[src/rtl/memory_stage.sv]
// MEM pipeline stage: latches the execute bundle, runs one data-memory
// access per load/store, aligns load data and feeds writeback.
module memory_stage (
  input  logic        clk,
  input  logic        rst,
  input  logic        stall,
  input  logic        in_MemRead,
  input  logic        in_MemWrite,
  input  logic [2:0]  in_funct3,
  input  logic [31:0] in_result_alu,
  input  logic [31:0] in_store_data,
  input  logic        in_MemToReg,
  input  logic        in_RegWrite,
  input  logic        in_PCSrc,
  input  logic [4:0]  in_RegDest,
  input  logic [31:0] in_BranchTarget,
  output logic        mem_req,
  output logic        mem_we,
  output logic [31:0] mem_addr,
  output logic [31:0] mem_wdata,
  output logic [3:0]  mem_wstrb,
  input  logic [31:0] mem_rdata,
  input  logic        mem_ready,
  output logic [31:0] data_mem,
  output logic [31:0] result_alu,
  output logic        MemToReg,
  output logic        RegWrite,
  output logic        PCSrc,
  output logic [4:0]  RegDest,
  output logic [31:0] BranchTarget,
  output logic        busy,
  output logic        misaligned
);

  typedef enum logic [1:0] {
    IDLE,
    ACCESS,
    DONE
  } state_t;

  state_t      state;
  logic        is_wr;
  logic [2:0]  f3;
  logic [31:0] addr;
  logic [31:0] sdata;
  logic [31:0] tgt;
  logic [31:0] held;
  logic [4:0]  rdst;
  logic        m2r;
  logic        rw;
  logic        pcs;

  logic        in_mem;
  logic        in_mis;
  logic        in_acc;
  logic        acc;
  logic        present;
  logic [31:0] sh;
  logic [31:0] ld;
  logic [31:0] fin;
  logic [31:0] wd;
  logic [3:0]  st;

  assign in_mem = in_MemRead | in_MemWrite;
  assign in_mis = in_mem &
    (((in_funct3[1:0] == 2'b01) & in_result_alu[0]) |
     ((in_funct3[1:0] == 2'b10) & (|in_result_alu[1:0])));
  assign in_acc = in_mem & ~in_mis;

  assign acc     = (state == ACCESS);
  assign present = ~stall & ((acc & mem_ready) | (state == DONE));
  assign busy    = (acc & ~mem_ready) | (state == DONE);

  assign sh = mem_rdata >> {addr[1:0], 3'b000};

  always_comb begin
    ld = '0;
    unique case (1'b1)
      !is_wr && f3 == 3'b000: ld = {{24{sh[7]}}, sh[7:0]};
      !is_wr && f3 == 3'b001: ld = {{16{sh[15]}}, sh[15:0]};
      !is_wr && f3 == 3'b010: ld = sh;
      !is_wr && f3 == 3'b100: ld = {24'd0, sh[7:0]};
      !is_wr && f3 == 3'b101: ld = {16'd0, sh[15:0]};
      default:                ld = '0;
    endcase
  end

  assign fin = (state == DONE) ? held : ld;

  always_comb begin
    wd = sdata;
    st = 4'b1111;
    unique case (1'b1)
      f3[1:0] == 2'b00: begin
        wd = {4{sdata[7:0]}};
        st = 4'b0001 << addr[1:0];
      end
      f3[1:0] == 2'b01: begin
        wd = {2{sdata[15:0]}};
        st = 4'b0011 << addr[1:0];
      end
      default: begin
        wd = sdata;
        st = 4'b1111;
      end
    endcase
  end

  // Bus signals come straight from captured state, so they stay stable
  // for the whole access and vanish as soon as reset forces IDLE.
  assign mem_req   = acc;
  assign mem_we    = acc & is_wr;
  assign mem_addr  = acc ? {addr[31:2], 2'b00} : '0;
  assign mem_wdata = acc ? wd : '0;
  assign mem_wstrb = (acc & is_wr) ? st : 4'b0000;

  always_ff @(posedge clk or negedge rst) begin
    if (!rst) begin
      state        <= IDLE;
      is_wr        <= 1'b0;
      f3           <= '0;
      addr         <= '0;
      sdata        <= '0;
      tgt          <= '0;
      held         <= '0;
      rdst         <= '0;
      m2r          <= 1'b0;
      rw           <= 1'b0;
      pcs          <= 1'b0;
      data_mem     <= '0;
      result_alu   <= '0;
      MemToReg     <= 1'b0;
      RegWrite     <= 1'b0;
      PCSrc        <= 1'b0;
      RegDest      <= '0;
      BranchTarget <= '0;
      misaligned   <= 1'b0;
    end else begin
      misaligned <= 1'b0;
      unique case (state)
        IDLE: begin
          if (!stall) begin
            is_wr <= in_MemWrite;
            f3    <= in_funct3;
            addr  <= in_result_alu;
            sdata <= in_store_data;
            tgt   <= in_BranchTarget;
            rdst  <= in_RegDest;
            m2r   <= in_MemToReg;
            rw    <= in_RegWrite;
            pcs   <= in_PCSrc;
            if (in_acc) begin
              state    <= ACCESS;
              data_mem <= '0;
              RegWrite <= 1'b0;
              PCSrc    <= 1'b0;
              MemToReg <= 1'b0;
            end else begin
              data_mem     <= '0;
              result_alu   <= in_result_alu;
              MemToReg     <= in_MemToReg;
              RegWrite     <= in_RegWrite & ~in_mis;
              PCSrc        <= in_PCSrc;
              RegDest      <= in_RegDest;
              BranchTarget <= in_BranchTarget;
              misaligned   <= in_mis;
            end
          end
        end
        ACCESS: begin
          if (mem_ready) begin
            held  <= ld;
            state <= stall ? DONE : IDLE;
          end
        end
        DONE: begin
          if (!stall) state <= IDLE;
        end
        default: state <= IDLE;
      endcase
      if (present) begin
        data_mem     <= fin;
        result_alu   <= addr;
        MemToReg     <= m2r;
        RegWrite     <= rw;
        PCSrc        <= pcs;
        RegDest      <= rdst;
        BranchTarget <= tgt;
      end
    end
  end

endmodule

[config.mk]
export PLATFORM = asap7
export DESIGN_NAME = memory_stage
export DESIGN_NICKNAME = d
export VERILOG_FILES = /design/src/rtl/memory_stage.sv
export SDC_FILE = /design/constraint.sdc
export NUM_CORES = 1
export LEC_CHECK = 0
export BUFFER_PORTS_ARGS = -buffer_cell BUFx2_ASAP7_75t_R
export CAP_MARGIN = 10
export CORE_ASPECT_RATIO = 0.5
export CORE_MARGIN = 1
export CORE_UTILIZATION = 55
export CORNER = TC
export CTS_BUF_LIST = BUFx2_ASAP7_75t_R
export DETAILED_ROUTE_END_ITERATION = 10
export PLACE_DENSITY = 0.78
export REMOVE_ABC_BUFFERS = 1
export SYNTH_ARGS = -nofsm -noshare
export SYNTH_HDL_FRONTEND = slang
export SYNTH_SLANG_ARGS = --single-unit
[constraint.sdc]
# times in ps, capacitances in fF
create_clock -name clk -period 680 [get_ports clk]
set_input_delay 102 -clock clk [delete_from_list [all_inputs] [get_ports clk]]
set_output_delay 102 -clock clk [all_outputs]
set_load 10 [all_outputs]
Word-level counts from Yosys, hierarchy flattened:

Index checks and enable logic that the tools add are counted.

* equal/unequal tests: 15
* shift operators: 3
* multiplexer cells: 43
* bitwise logic cells: 16
* reduce and logical (&&, ||, !) cells: 16

Operators with widths (count)
* $mux 32: 14
* $pmux 32 s5: 1
* $pmux 32 s2: 1
* $shr 32x5->32: 1
* $mux 5: 4
* $mux 1: 15
* $mux 2: 5
* $and 1x1->1: 9
* $ne 2x2->1 const B: 4
* $pmux 4 s2: 1
* $eq 2x1->1 const B: 3
* $eq 3x3->1 const B: 2
* $pmux 2 s3: 1
* $reduce_and 2->1: 3
* $logic_and 1x1->1: 5
* $eq 2x2->1 const B: 2
* $logic_not 2->1: 2
* $mux 4: 1
* $ne 2x1->1 const B: 2
* $or 1x1->1: 4
* $reduce_and 4->1: 1
* $shl 1x2->4 const A: 1
* $shl 2x2->4 const A: 1
* $eq 3x1->1 const B: 1
* other kinds (7): 9

* register bits after elaboration: 247
* input bits: 145
* output and inout bits: 176
* word-level logic and storage cells: 112

Logic depth before layout (Yosys ltp):

Gate-level depths: netlist of run 1.

* word-level depth: 10
* mapped depth: 8
* mapped depth without buffers: 5

Worst setup path before layout of run 1:

No wires, ideal clock.

* path kind: register to output
* start: register addr[0]
* end: output mem_wstrb[2]
* arrival time: 284.4 ps
* required time: 578.0 ps
* setup slack: 293.6 ps
* cell stages (with the launch flop): 7
* buffers on the path: 3
* cell sequence: DFFASRHQNx1 -> BUFx2 -> BUFx2 -> BUFx2 -> OR3x1 -> OA211x2 -> NOR2x1

* longest elaborated chain between the ends: 3
* elaborated cells between the ends (all ways): 4
* classes of those cells: 2 x shift; 2 x mux

RTL lines
* from (decl): line 44 `logic [31:0] addr;`
* from (signal assigned): line 145 `addr <= in_result_alu;`
* $shl 2x2->4 / $shl 1x2->4 (equally long branches): line 100, 96
* $pmux 4 s2 (*): line 93 `unique case (1'b1)`
* $mux 4 (*): line 115 `assign mem_wstrb = (acc & is_wr) ? st : 4'b0000;`
* to (decl): line 21 `output logic [3:0] mem_wstrb,`

Mark *: on every way between the ends. The rest lies on a longest branch, timed or not.

Worst setup path in the final report of run 1:

* start: register f3[1]
* end: output mem_wdata[24]

* longest elaborated chain between the ends: 3
* elaborated cells between the ends (all ways): 4
* classes of those cells: 1 x eq/ne; 2 x mux; 1 x reduce/logical

RTL lines
* from (decl): line 43 `logic [2:0] f3;`
* from (signal assigned): line 144 `f3 <= in_funct3;`
* $eq 2x1->1 / $logic_not 2->1 (equally long branches): line 98, 94
* $pmux 32 s2 (*): line 93
* $mux 32 (*): line 114 `assign mem_wdata = acc ? wd : '0;`
* to (decl): line 20 `output logic [31:0] mem_wdata,`

Marked as above.

==> reports/qor.tcl, run 1 <==
set qor(status) {finished with violations}
set qor(failed_checks) {max-slew violations}
set qor(switching_share_pct) 45.84
set qor(io_buffers) 318
set qor(synth.area.top_cells) {DFFASRHQNx1_ASAP7_75t_R (49%), NAND2x1_ASAP7_75t_R (9.5%), OA211x2_ASAP7_75t_R (6.8%), AO21x1_ASAP7_75t_R (5.2%), OA21x2_ASAP7_75t_R (4.7%)}
set qor(timing.setup.critical_path_class) {reg2out}
set qor(avgSynthCellArea_um2) 0.1402
set qor(layout_common_cells) {BUFx2_ASAP7_75t_R (385), DFFASRHQNx1_ASAP7_75t_R (247), TIEHIx1_ASAP7_75t_R (247), NAND2x1_ASAP7_75t_R (206), INVx1_ASAP7_75t_R (165)}
set qor(avgRoutedWirePerCell_um) 2.303
set qor(cts_max_path_buffers) 3
set qor(drt_iter0_markers) 516
set qor(synth_cells) 1352
set qor(hpwl_reported_at_the_end_of_detailed_placement_um) 3243
set qor(critical_path_depth) 4
set qor(cts_made_buffers) 40
set qor(cp_num_buf_inv) 2
set qor(total_grt_usage_pct) 13.04
set qor(synth_top_area_share_pct) 49.40
set qor(worstRegToRegCells) 7
set qor(total_count_of_hold_check_failures_in_the_final_report) 0
set qor(postSynthRegisterBits) 247
set qor(critical_path.startpoint_type) {flop}
set qor(timing.final.crit_share_pct) 87.81
set qor(p_clk_share_pct) 13.1
set qor(drive_gt1_share_pct) 35.75
set qor(postcts_resize_cnt) 0
set qor(die_y_um) 15.13
set qor(worstMarginPinSlew_ps) 351.5
set qor(maximum_number_of_pins_on_one_net_before_global_route_repair) 144
set qor(crit_chain) {INVx1 -> NAND2x1 -> OA211x2 -> BUFx2}
set qor(cp_max_fo) 23
set qor(cap_viol_max_count) 0
set qor(antenna_left) 0
set qor(critical_path.endpoint_type) {primary output}
set qor(finalNetCount) 2017
set qor(fin_tns_setup_ps) 0
set qor(total_switching_power_mw) 0.8879
set qor(postCtsSetupRepairBufs) 0
set qor(die_area_um2) 427.4
set qor(syn-cell-area_um2) 189.6
set qor(combPwrFrac_pct) 51.2
set qor(number_of_antenna_diodes) 0
set qor(drc) 0
set qor(final-max-slew-violation-count) 44
set qor(clock_latency_ps) 99
set qor(core_um2) 339.4
set qor(routed_wl_um) 4659
set qor(p_leak_nw) 153.0
set qor(globalplace.congestion) 0.5960
set qor(post_drt_via_cell_ratio) 7.350
set qor(top_level_ports) 321
set qor(top_cell_type_by_total_area_after_synthesis) {DFFASRHQNx1_ASAP7_75t_R}
set qor(cellPowerDensity_mw_per_mm2) 8562
set qor(worst_path_arrival_time_ps) 495
set qor(ys.warnings.count) 1
set qor(grt_overflow_total) 0
set qor(chipWidth_um) 28.25
set qor(initial_utilization_pct) 55.85
set qor(min_path_type) {in2async}
set qor(cts.sinks) 247
set qor(timing.slew.headroom_pct) -9.859
set qor(clockRootBuffer) {BUFx2_ASAP7_75t_R}
set qor(post_cts_hold_buffer_count) 1
set qor(final_common_cell) {BUFx2_ASAP7_75t_R}
set qor(floorplan.rows) 48
set qor(grt_setup_unrepaired) {no}
set qor(cp_top_family) {buffers and inverters}
set qor(power_frac_seq_pct) 35.6
set qor(areaGrowthSynthToFinish_pct) 19.34
set qor(cts_max_level) 2
set qor(timing.critical_path.slowest_stage_cell) {DFFASRHQNx1_ASAP7_75t_R}
set qor(final.min_clock_period_ps) 597.1
set qor(peakVddDrop_uv) 2389
set qor(routed-via-count) 14870
set qor(timing.critical_path.slowest_cell_delay_ps) 139
set qor(detail_route.first_pass.iterations) 4
set qor(cts.reportedPaths.clkPinSlew_ps) 28
set qor(synth_cell_types) 33
set qor(endpoints_failing_setup) 0
set qor(grt_pass1_wl_um) 7273
set qor(post_synthesis_sequential_area_ratio_pct) 49.40
set qor(power_report.internal_total_mw) 1.049
set qor(req_time_crit_path_ps) 578
set qor(first_global_vias) 14280
set qor(cts_tree) {built}
set qor(max_freq_ghz) 1.675
set qor(post_route_core_utilization_pct) 66.65
set qor(worst_clock_skew_ps) 9.737
==> power by group through the flow <==
stage / combinational (mW) / sequential [mW] / clock, mW
2_1_floorplan: 0.807 / 0.695 / 0
3_3_place_gp: 0.976 / 0.698 / 0
3_5_place_dp: 0.985 / 0.702 / 0
4_1_cts: 0.989 / 0.690 / 0.254
5_1_grt: 1.03 / 0.698 / 0.272
6_report: 0.993 / 0.690 / 0.254
==> synth_stat cells <==
master,number
AOI21x1_ASAP7_75t_R,1
AND3x2_ASAP7_75t_R,1
OR2x2_ASAP7_75t_R,2
AO222x2_ASAP7_75t_R,2
AO211x2_ASAP7_75t_R,1
OA21x2_ASAP7_75t_R,87
XOR2x2_ASAP7_75t_R,1
NOR2x1_ASAP7_75t_R,67
AOI221x1_ASAP7_75t_R,1
OR3x1_ASAP7_75t_R,89
AO21x1_ASAP7_75t_R,113
AND5x2_ASAP7_75t_R,1
BUFx4f_ASAP7_75t_R,1
DFFASRHQNx1_ASAP7_75t_R,247
TIELOx1_ASAP7_75t_R,1
AND3x1_ASAP7_75t_R,32
OA211x2_ASAP7_75t_R,110
TIEHIx1_ASAP7_75t_R,1
AND2x4_ASAP7_75t_R,1
AO22x1_ASAP7_75t_R,8
AO31x2_ASAP7_75t_R,1
INVx1_ASAP7_75t_R,165
BUFx3_ASAP7_75t_R,26
OA221x2_ASAP7_75t_R,1
AND4x1_ASAP7_75t_R,9
AO32x1_ASAP7_75t_R,26
INVx2_ASAP7_75t_R,1
BUFx2_ASAP7_75t_R,75
BUFx6f_ASAP7_75t_R,3
NAND2x1_ASAP7_75t_R,206
AO221x1_ASAP7_75t_R,9
OA31x2_ASAP7_75t_R,1
AND2x2_ASAP7_75t_R,62
==> registers in the layout, summed over array words and instances (netlist names) <==
register	cells
misaligned	1
RegWrite	1
f3	3
data_mem	32
held	32
state	2
rw	1
BranchTarget	32
pcs	1
tgt	32
PCSrc	1
is_wr	1
MemToReg	1
RegDest	5
m2r	1
sdata	32
rdst	5
addr	32
result_alu	32
==> metal layers <==
layer,GRT usage [%],wire [µm],vias to the layer above
M4,2.829,474,360
M2,26.44,1369,7981
M6,0,0,2
M7,0,4,-
M5,6.230,382,2
M1,-,-,5307
M3,28.26,2428,1217
==> final cells by class <==
type / count / area, µm²
fill: 1880 / 113.2
sequential: 247 / 93.63
multi-input combinational: 832 / 80.26
timing repair buffer: 336 / 25.46
tie: 249 / 10.89
inverter: 166 / 7.275
clock buffer: 67 / 4.884
tap: 121 / 3.528
clock inverter: 5 / 0.2916
==> cells by family (layout without fill, tap and decap cells) <==
group                  Yosys count  in the layout  synth area share (%)
AND/OR/NAND/NOR                470            470                 21.91
buffers and inverters          271            574                 8.215
XOR/XNOR                         1              1               0.08461
AO/OA/AOI/OAI                  361            361                 20.35
other                            2            249               0.04615
flip-flops                     247            247                 49.40
==> stage by stage <==
step	cells	power (mW)	area, µm²	hold slack, ps	setup slack (ps)
floorplan	1494	1.502	192.1	67.47	-333.2
global placement	1949	1.675	220.5	68.34	204.7
detailed placement	1949	1.687	220.5	68.79	187.2
CTS	2022	1.933	225.8	15.90	87.85
global route	2023	1.995	226.2	6.947	63.51
finish	2023	1.937	226.2	16.32	82.88
==> path summary, 6_finish.rpt <==
path | start | end | slack (ps)
setup / recovery | f3[1] | mem_wdata[24] | 83
hold / removal | rst | held[0] | 16
setup reg to reg | state[1] | tgt[2] | 164
max in group asynchronous | rst | BranchTarget[2] | 468
hold reg to reg | data_mem[18] | data_mem[18] | 67
min in group clk | in_result_alu[19] | addr[19] | 19
Note: power is estimated with default switching activity, not from simulation.
==> run 2, diff against run 1 <==
--- a/config.mk
+++ b/config.mk
@@ -13,6 +13,7 @@
 export CORNER = TC
 export CTS_BUF_LIST = BUFx2_ASAP7_75t_R
 export DETAILED_ROUTE_END_ITERATION = 10
+export MAX_ROUTING_LAYER = M5
 export PLACE_DENSITY = 0.78
 export REMOVE_ABC_BUFFERS = 1
 export SYNTH_ARGS = -nofsm -noshare
==> run 2 against run 1 <==
The flow now finishes without violations. Largest power group unchanged. Hold slack got worse by 5.4 ps. First-iteration DRC count decreased by 9.7%. Clock power decreased by 6%. Total power decreased by 0.62%. Highest routed layer is now M5.
==> reports/qor.tcl, run 2 (same netlist as run 1, synthesis figures left out) <==
set qor(detail_route.first_pass.iterations) 4 ;# unchanged
set qor(layout_common_cells) {BUFx2_ASAP7_75t_R (379), DFFASRHQNx1_ASAP7_75t_R (247), TIEHIx1_ASAP7_75t_R (247), NAND2x1_ASAP7_75t_R (206), INVx1_ASAP7_75t_R (165)}
set qor(maximum_number_of_pins_on_one_net_before_global_route_repair) 175 ;# +22%
set qor(die_y_um) 15.13 ;# unchanged
set qor(cts_tree) {built}
set qor(worstRegToRegCells) 5 ;# -2
set qor(number_of_antenna_diodes) 0 ;# unchanged
set qor(finalNetCount) 2015 ;# -0.099%
set qor(routed-via-count) 14860 ;# -0.074%
set qor(routed_wl_um) 4665 ;# +0.13%
set qor(min_path_type) {in2async}
set qor(worstReg2RegEnd) {data_mem[29]}
set qor(areaGrowthSynthToFinish_pct) 19.24 ;# about the same
set qor(timing.slew.headroom_pct) 20.64 ;# +30 points
set qor(cts.sinks) 247 ;# unchanged
set qor(cap_viol_max_count) 0 ;# unchanged
set qor(drc) 0 ;# unchanged
set qor(endpoints_failing_setup) 0 ;# unchanged
set qor(r2r-start) {f3[1]}
set qor(fin_tns_setup_ps) 0 ;# unchanged
set qor(globalplace.congestion) 0.6382 ;# +7.1%
set qor(drive_gt1_share_pct) 35.41 ;# -0.34 points
set qor(final-max-slew-violation-count) 0 ;# -100%
set qor(max_freq_ghz) 1.715 ;# +2.4%
set qor(initial_utilization_pct) 55.85 ;# unchanged
set qor(power_report.internal_total_mw) 1.043 ;# -0.58%
set qor(top_level_ports) 321 ;# unchanged
set qor(req_time_crit_path_ps) 578 ;# about the same
set qor(globalRoutem2Util_pct) 26.73 ;# +0.29 points
set qor(grt.busiest_layer) {M3}
set qor(core_um2) 339.4 ;# unchanged
set qor(chipWidth_um) 28.25 ;# unchanged
set qor(cp_max_fo) 23 ;# unchanged
set qor(power_frac_seq_pct) 35.8 ;# +0.2 points
set qor(holdWs_ps) 10.96 ;# -5.364 ps
set qor(antenna_left) 0 ;# unchanged
set qor(cts_made_buffers) 40 ;# unchanged
set qor(post_route_core_utilization_pct) 66.59 ;# about the same
set qor(p_leak_nw) 153.3 ;# +0.25%
set qor(cts.reportedPaths.clkPinSlew_ps) 26 ;# -2 ps
set qor(floorplan.rows) 48 ;# unchanged
set qor(crit_chain) {INVx1 -> NAND2x1 -> OA211x2 -> BUFx2}
set qor(peakVddDrop_uv) 2445 ;# +2.3%
set qor(clock_latency_ps) 98 ;# about the same
set qor(power_mw) 1.925 ;# -0.62%
set qor(status) {finished, final reports clean}
set qor(timing.critical_path.slowest_stage_cell) {DFFASRHQNx1_ASAP7_75t_R}
set qor(clockRootBuffer) {BUFx2_ASAP7_75t_R}
set qor(hpwl_reported_at_the_end_of_detailed_placement_um) 3245 ;# about the same
set qor(critical_path.endpoint_type) {primary output}
set qor(total_switching_power_mw) 0.8820 ;# -0.66%
set qor(switching_share_pct) 45.82 ;# about the same
set qor(gr-usage-m4_pct) 2.676 ;# -0.15 points
set qor(timing.setup.critical_path_class) {reg2out}
set qor(p_clk_share_pct) 12.4 ;# -0.7 points
set qor(timing.final.crit_share_pct) 85.73 ;# -2.1 points
set qor(worstMarginPinSlew_ps) 254.0 ;# -97.59 ps
set qor(postCtsSetupRepairBufs) 0 ;# unchanged
set qor(cts_max_path_buffers) 3 ;# unchanged
set qor(cts_max_level) 2 ;# unchanged
set qor(total_count_of_hold_check_failures_in_the_final_report) 0 ;# unchanged
set qor(drt_iter0_markers) 466 ;# -9.7%
set qor(critical_path.startpoint_type) {flop}
set qor(grt_pass1_wl_um) 7290 ;# +0.23%
set qor(combPwrFrac_pct) 51.7 ;# +0.5 points
set qor(worst_path_arrival_time_ps) 481 ;# -14 ps
set qor(groute.layer.m3.usage_pct) 28.02 ;# -0.24 points
set qor(worst_setup_slack_for_register_to_register_paths_ps) 183 ;# +19 ps
set qor(grt_setup_unrepaired) {no}
set qor(worst_clock_skew_ps) 10.94 ;# +1.201 ps
set qor(die_area_um2) 427.4 ;# unchanged
set qor(final_common_cell) {BUFx2_ASAP7_75t_R}
set qor(avgRoutedWirePerCell_um) 2.317 ;# +0.63%
set qor(timing.critical_path.slowest_cell_delay_ps) 139 ;# about the same
set qor(total_grt_usage_pct) 17.06 ;# +4.0 points
set qor(grt_overflow_total) 0 ;# unchanged
set qor(first_global_vias) 14130 ;# -1.1%
set qor(io_buffers) 318 ;# unchanged
set qor(cellPowerDensity_mw_per_mm2) 8516 ;# -0.54%
set qor(post_drt_via_cell_ratio) 7.381 ;# +0.42%
set qor(final.min_clock_period_ps) 583.0 ;# -14.17 ps
[run 2: changes by cell type in the layout (fill, tap and decap cells not counted), sizes merged]
cell / change
BUF: -8
INV: -2
[run 2: worst max path at each step]
stage	from	end	slack, ps	depth (start not counted)
floorplan	state[1]	result_alu[1]	-333	5
global placement	f3[1]	data_mem[29]	203	5
detailed placement	f3[1]	data_mem[27]	187	5
CTS	f3[1]	mem_wdata[26]	92	4
global route	f3[1]	mem_wdata[24]	70	4
finish	f3[1]	mem_wdata[31]	97	4
[run 2: stage by stage]
stage,worst slack (ps),cell area (µm²),instances
3_5_place_dp,187.3,220.5,1946
4_1_cts,92.27,225.1,2010
6_report,97.05,226.0,2013
5_1_grt,69.54,226.0,2013
3_3_place_gp,202.8,220.5,1946
2_1_floorplan,-333.2,192.1,1494
[run 2: critical path, delay by kind of cell, from the launching register on]
| family | cells | cell delay, ps |
|---|---|---|
| simple gates | 1 | 34 |
| compound gates | 1 | 33 |
| flops | 1 | 139 |
| buf+inv | 2 | 171 |
[run 2: power groups by stage]
stage,combinational (mW),clock (mW),sequential [mW]
final,0.996,0.239,0.690
after global routing,1.03,0.258,0.698
after CTS,0.990,0.240,0.690
after detailed placement,0.986,0,0.702
after global placement,0.976,0,0.699
after floorplan,0.807,0,0.695
[run 2: per-layer routing]
metal	share of wire (%)	wire length [µm]	vias to the layer above
M7	0	0	-
M6	0	0	0
M5	9.0	419	0
M4	9.6	450	367
M3	52	2418	1178
M2	29	1376	8018
M1	-	-	5295
[run 2: cell type report]
| type | instances | area, µm² |
|---|---|---|
| Multi-Input combinational cell | 832 | 80.26 |
| Timing Repair Buffer | 334 | 25.81 |
| Clock buffer | 61 | 4.447 |
| Fill cell | 1931 | 113.4 |
| Tap cell | 121 | 3.528 |
| Clock inverter | 3 | 0.1895 |
| Inverter | 166 | 7.275 |
| Tie cell | 249 | 10.89 |
| Sequential cell | 247 | 93.63 |
[run 2: what timing repair did]
| item | in CTS | in global routing |
|---|---|---|
| hold buffers | 0 | 1 |
| setup endpoints to repair | 0 | 0 |
| hold endpoints to repair | 0 | 12 |
| gates resized for setup | 0 | 0 |
==> run 3, diff against run 2 <==
--- a/config.mk
+++ b/config.mk
@@ -5,6 +5,7 @@
 export SDC_FILE = /design/constraint.sdc
 export NUM_CORES = 1
 export LEC_CHECK = 0
+export ABC_AREA = 1
 export BUFFER_PORTS_ARGS = -buffer_cell BUFx2_ASAP7_75t_R
 export CAP_MARGIN = 10
 export CORE_ASPECT_RATIO = 0.5
@@ -12,6 +13,7 @@
 export CORE_UTILIZATION = 55
 export CORNER = TC
 export CTS_BUF_LIST = BUFx2_ASAP7_75t_R
+export CTS_CLUSTER_DIAMETER = 5
 export DETAILED_ROUTE_END_ITERATION = 10
 export MAX_ROUTING_LAYER = M5
 export PLACE_DENSITY = 0.78
==> run 3 against run 2 <==
Combinational power grew 7%. Cell count grew 7.7%. Largest cell class unchanged. Wire length shrank 5.7%. First-iteration DRC count shrank 26%. Core utilization shrank 1.4 points. Critical path depth grew 2. Register-to-register slack lost 19 ps. Hold slack lost 6.2 ps. Total power grew 3.2%. Final area grew 5.8%.
==> reports/qor.tcl, run 3 <==
set qor(status) {finished, final reports clean}
set qor(register_area_um2) 93.63 ;# unchanged
set qor(total_count_of_hold_check_failures_in_the_final_report) 0 ;# unchanged
set qor(worstMarginPinSlew_ps) 284.1 ;# +30.10 ps
set qor(cap_viol_max_count) 0 ;# unchanged
set qor(post_cts_hold_buffer_count) 0 ;# unchanged
set qor(cts_max_level) 2 ;# unchanged
set qor(fin_tns_setup_ps) 0 ;# unchanged
set qor(cellPowerDensity_mw_per_mm2) 8303 ;# -2.5%
set qor(total_grt_usage_pct) 14.95 ;# -2.1 points
set qor(routed-wl-m4_um) 375 ;# -17%
set qor(first_global_vias) 13870 ;# -1.8%
set qor(postSynthRegisterBits) 247 ;# unchanged
set qor(cts_tree) {built}
set qor(detail_route.first_pass.iterations) 4 ;# unchanged
set qor(die_y_um) 15.61 ;# +3.2%
set qor(cts.reportedPaths.clkPinSlew_ps) 27 ;# about the same
set qor(req_time_crit_path_ps) 578 ;# about the same
set qor(clock_latency_ps) 97 ;# about the same
set qor(synth_top_area_share_pct) 45.93 ;# -3.5 points
set qor(areaGrowthSynthToFinish_pct) 17.33
set qor(avgRoutedWirePerCell_um) 2.030 ;# -12%
set qor(number_of_antenna_diodes) 0 ;# unchanged
set qor(post_drt_via_cell_ratio) 6.798 ;# -7.9%
set qor(grt_pass1_wl_um) 6892 ;# -5.5%
set qor(finalInstanceArea_um2) 239.2 ;# +5.8%
set qor(cts_made_buffers) 41 ;# +2.5%
set qor(syn-cell-area_um2) 203.9 ;# +7.6%
set qor(yosys_most_used_dff) {DFFASRHQNx1_ASAP7_75t_R}
set qor(peakVddDrop_uv) 2358 ;# -3.5%
set qor(synth.top_cells.by_count) {DFFASRHQNx1_ASAP7_75t_R (247), NAND2x1_ASAP7_75t_R (231), AO21x1_ASAP7_75t_R (191)}
set qor(m3WireLength_um) 2183 ;# -9.7%
set qor(p_leak_nw) 154.6 ;# +0.79%
set qor(fill_cells) 2133 ;# +10%
set qor(final-max-slew-violation-count) 0 ;# unchanged
set qor(multiInputGateArea_um2) 92.99 ;# +16%
set qor(maximum_number_of_pins_on_one_net_before_global_route_repair) 127 ;# -27%
set qor(critical_path.endpoint_type) {primary output}
set qor(worst_setup_path_startpoint) {f3[1]}
set qor(initial_utilization_pct) 55.60 ;# -0.25 points
set qor(clockRootBuffer) {BUFx2_ASAP7_75t_R}
set qor(avgSynthCellArea_um2) 0.1353 ;# -3.5%
set qor(postCtsSetupRepairBufs) 0 ;# unchanged
set qor(top_cell_type_by_total_area_after_synthesis) {DFFASRHQNx1_ASAP7_75t_R}
set qor(r2r-start) {state[0]}
set qor(die_area_um2) 456.4 ;# +6.8%
set qor(worstRegToRegCells) 8 ;# +3
set qor(chipWidth_um) 29.23 ;# +3.4%
set qor(place_area_um2) 234.1 ;# +6.2%
set qor(synth_cell_types) 29 ;# -12%
set qor(antenna_left) 0 ;# unchanged
set qor(drt_iter0_markers) 345 ;# -26%
set qor(cts_max_path_buffers) 3 ;# unchanged
set qor(route.top_layer_used) {M5}
set qor(critical_path.startpoint_type) {flop}
set qor(worst_clock_skew_ps) 8.580 ;# -2.359 ps
set qor(post-synth-top-count-cell) {DFFASRHQNx1_ASAP7_75t_R}
set qor(routed-via-count) 14740 ;# -0.81%
set qor(ys_async_sr_fraction_pct) 100.0 ;# unchanged
set qor(routed_wl_um) 4401 ;# -5.7%
set qor(worst_setup_slack_for_register_to_register_paths_ps) 164 ;# -19 ps
set qor(final.min_clock_period_ps) 564.7 ;# -18.21 ps
set qor(grt_setup_unrepaired) {no}
set qor(core_um2) 366.7 ;# +8.0%
set qor(globalplace.congestion) 0.6340 ;# -0.66%
set qor(worstReg2RegEnd) {result_alu[27]}
set qor(endpoints_failing_setup) 0 ;# unchanged
set qor(cp_max_fo) 19 ;# -17%
set qor(min_path_type) {in2async}
set qor(finalNetCount) 2165 ;# +7.4%
set qor(synth.area.top_cells) {DFFASRHQNx1_ASAP7_75t_R (46%), NAND2x1_ASAP7_75t_R (9.9%), AO21x1_ASAP7_75t_R (8.2%), NOR2x1_ASAP7_75t_R (8.0%), OAI21x1_ASAP7_75t_R (6.9%)}
set qor(max_freq_ghz) 1.771 ;# +3.2%
set qor(synth_cells) 1507 ;# +11%
set qor(ys.warnings.count) 1 ;# unchanged
set qor(worst_path_arrival_time_ps) 463 ;# -18 ps
set qor(post_synthesis_sequential_area_ratio_pct) 45.93 ;# -3.5 points
set qor(critical_path.endpoint) {mem_wstrb[2]}
set qor(cts.sinks) 247 ;# unchanged
set qor(postcts_resize_cnt) 0 ;# unchanged
set qor(floorplan.rows) 50 ;# +4.2%
set qor(grt_overflow_total) 0 ;# unchanged
set qor(io_buffers) 318 ;# unchanged
set qor(layout_common_cells) {BUFx2_ASAP7_75t_R (378), DFFASRHQNx1_ASAP7_75t_R (247), TIEHIx1_ASAP7_75t_R (247), NAND2x1_ASAP7_75t_R (231), AO21x1_ASAP7_75t_R (191)}
set qor(hpwl_reported_at_the_end_of_detailed_placement_um) 3076 ;# -5.2%
set qor(timing.final.crit_share_pct) 83.05 ;# -2.7 points
set qor(wl_m2_um) 1447 ;# +5.2%
set qor(top_level_ports) 321 ;# unchanged
set qor(final_common_cell) {BUFx2_ASAP7_75t_R}
set qor(timing.slew.headroom_pct) 11.23 ;# -9.4 points
set qor(drc) 0 ;# unchanged
set qor(timing.setup.critical_path_class) {reg2out}
set qor(drive_gt1_share_pct) 25.86 ;# -9.6 points
==> run 3: cell count changes after synthesis, sizes merged, moves of 26 or more <==
cell	delta
NOR2	+119
OA211	-107
OAI21	+121
AOI21	+26
AND2	-32
AO21	+78
OR3	-87
==> run 3: kinds of logic (layout without fill, tap and decap cells) <==
logic type / Yosys count / in the layout / synth area share [%]
and+or+nand+nor: 524 / 524 / 23.33
other: 2 / 249 / 0.04291
xor gates and xnor gates: 1 / 1 / 0.07867
buffers and inverters: 289 / 577 / 8.417
DFF: 247 / 247 / 45.93
AOI/OAI and AO/OA: 444 / 444 / 22.21
==> run 3: layout make-up <==
cell class	instances	share of cell area (%)
timing repair buffer	333	10.61
multi-input combinational	969	38.88
inverter	179	3.322
sequential	247	39.14
clock inverter	4	0.09753
tie	249	4.553
clock buffer	61	1.859
tap	126	1.536
==> run 3: worst min path at each step <==
stage / startpoint / to / slack, ps / cells after the start
final: rst / data_mem[26] / 5 / 1
after floorplan: RegWrite / RegWrite / 55 / 1
after global routing: rst / data_mem[26] / 0.9 / 1
after detailed placement: RegWrite / RegWrite / 58 / 1
after global placement: RegWrite / RegWrite / 57 / 1
after CTS: in_store_data[3] / sdata[3] / 14 / 2
==> run 3: power by group <==
group | leakage, nW | internal, mW | total [mW] | switching, mW
Combinational | 109 | 0.336 | 1.07 | 0.731
Clock | 4.37 | 0.0895 | 0.242 | 0.152
Sequential | 40.7 | 0.579 | 0.677 | 0.0979
==> run 3: through the flow <==
step	hold slack, ps	setup WS [ps]	util (%)	instances	power [mW]
3_5_place_dp	57.73	176.5	63.84	2102	1.753
3_3_place_gp	56.59	183.6	63.84	2102	1.745
6_report	4.767	115.3	65.23	2168	1.986
4_1_cts	13.58	111.0	65.11	2167	1.989
2_1_floorplan	54.69	-2488	-	1644	1.630
5_1_grt	0.9303	91.71	65.23	2168	2.056
==> run 3: critical path: stages (launching register included) <==
cell and delay, ps:
DFFASRHQNx1_ASAP7_75t_R 129, NAND2x1_ASAP7_75t_R 78, INVx1_ASAP7_75t_R 45, AO21x1_ASAP7_75t_R 33
OA21x2_ASAP7_75t_R 17, OA21x2_ASAP7_75t_R 24, BUFx2_ASAP7_75t_R 36
==> run 3: routing by layer <==
metal,up-vias,GRT usage (%)
M2,7931,23.92
M6,0,-
M3,900,24.03
M1,5565,-
M7,-,-
M5,0,5.596
M4,341,2.817
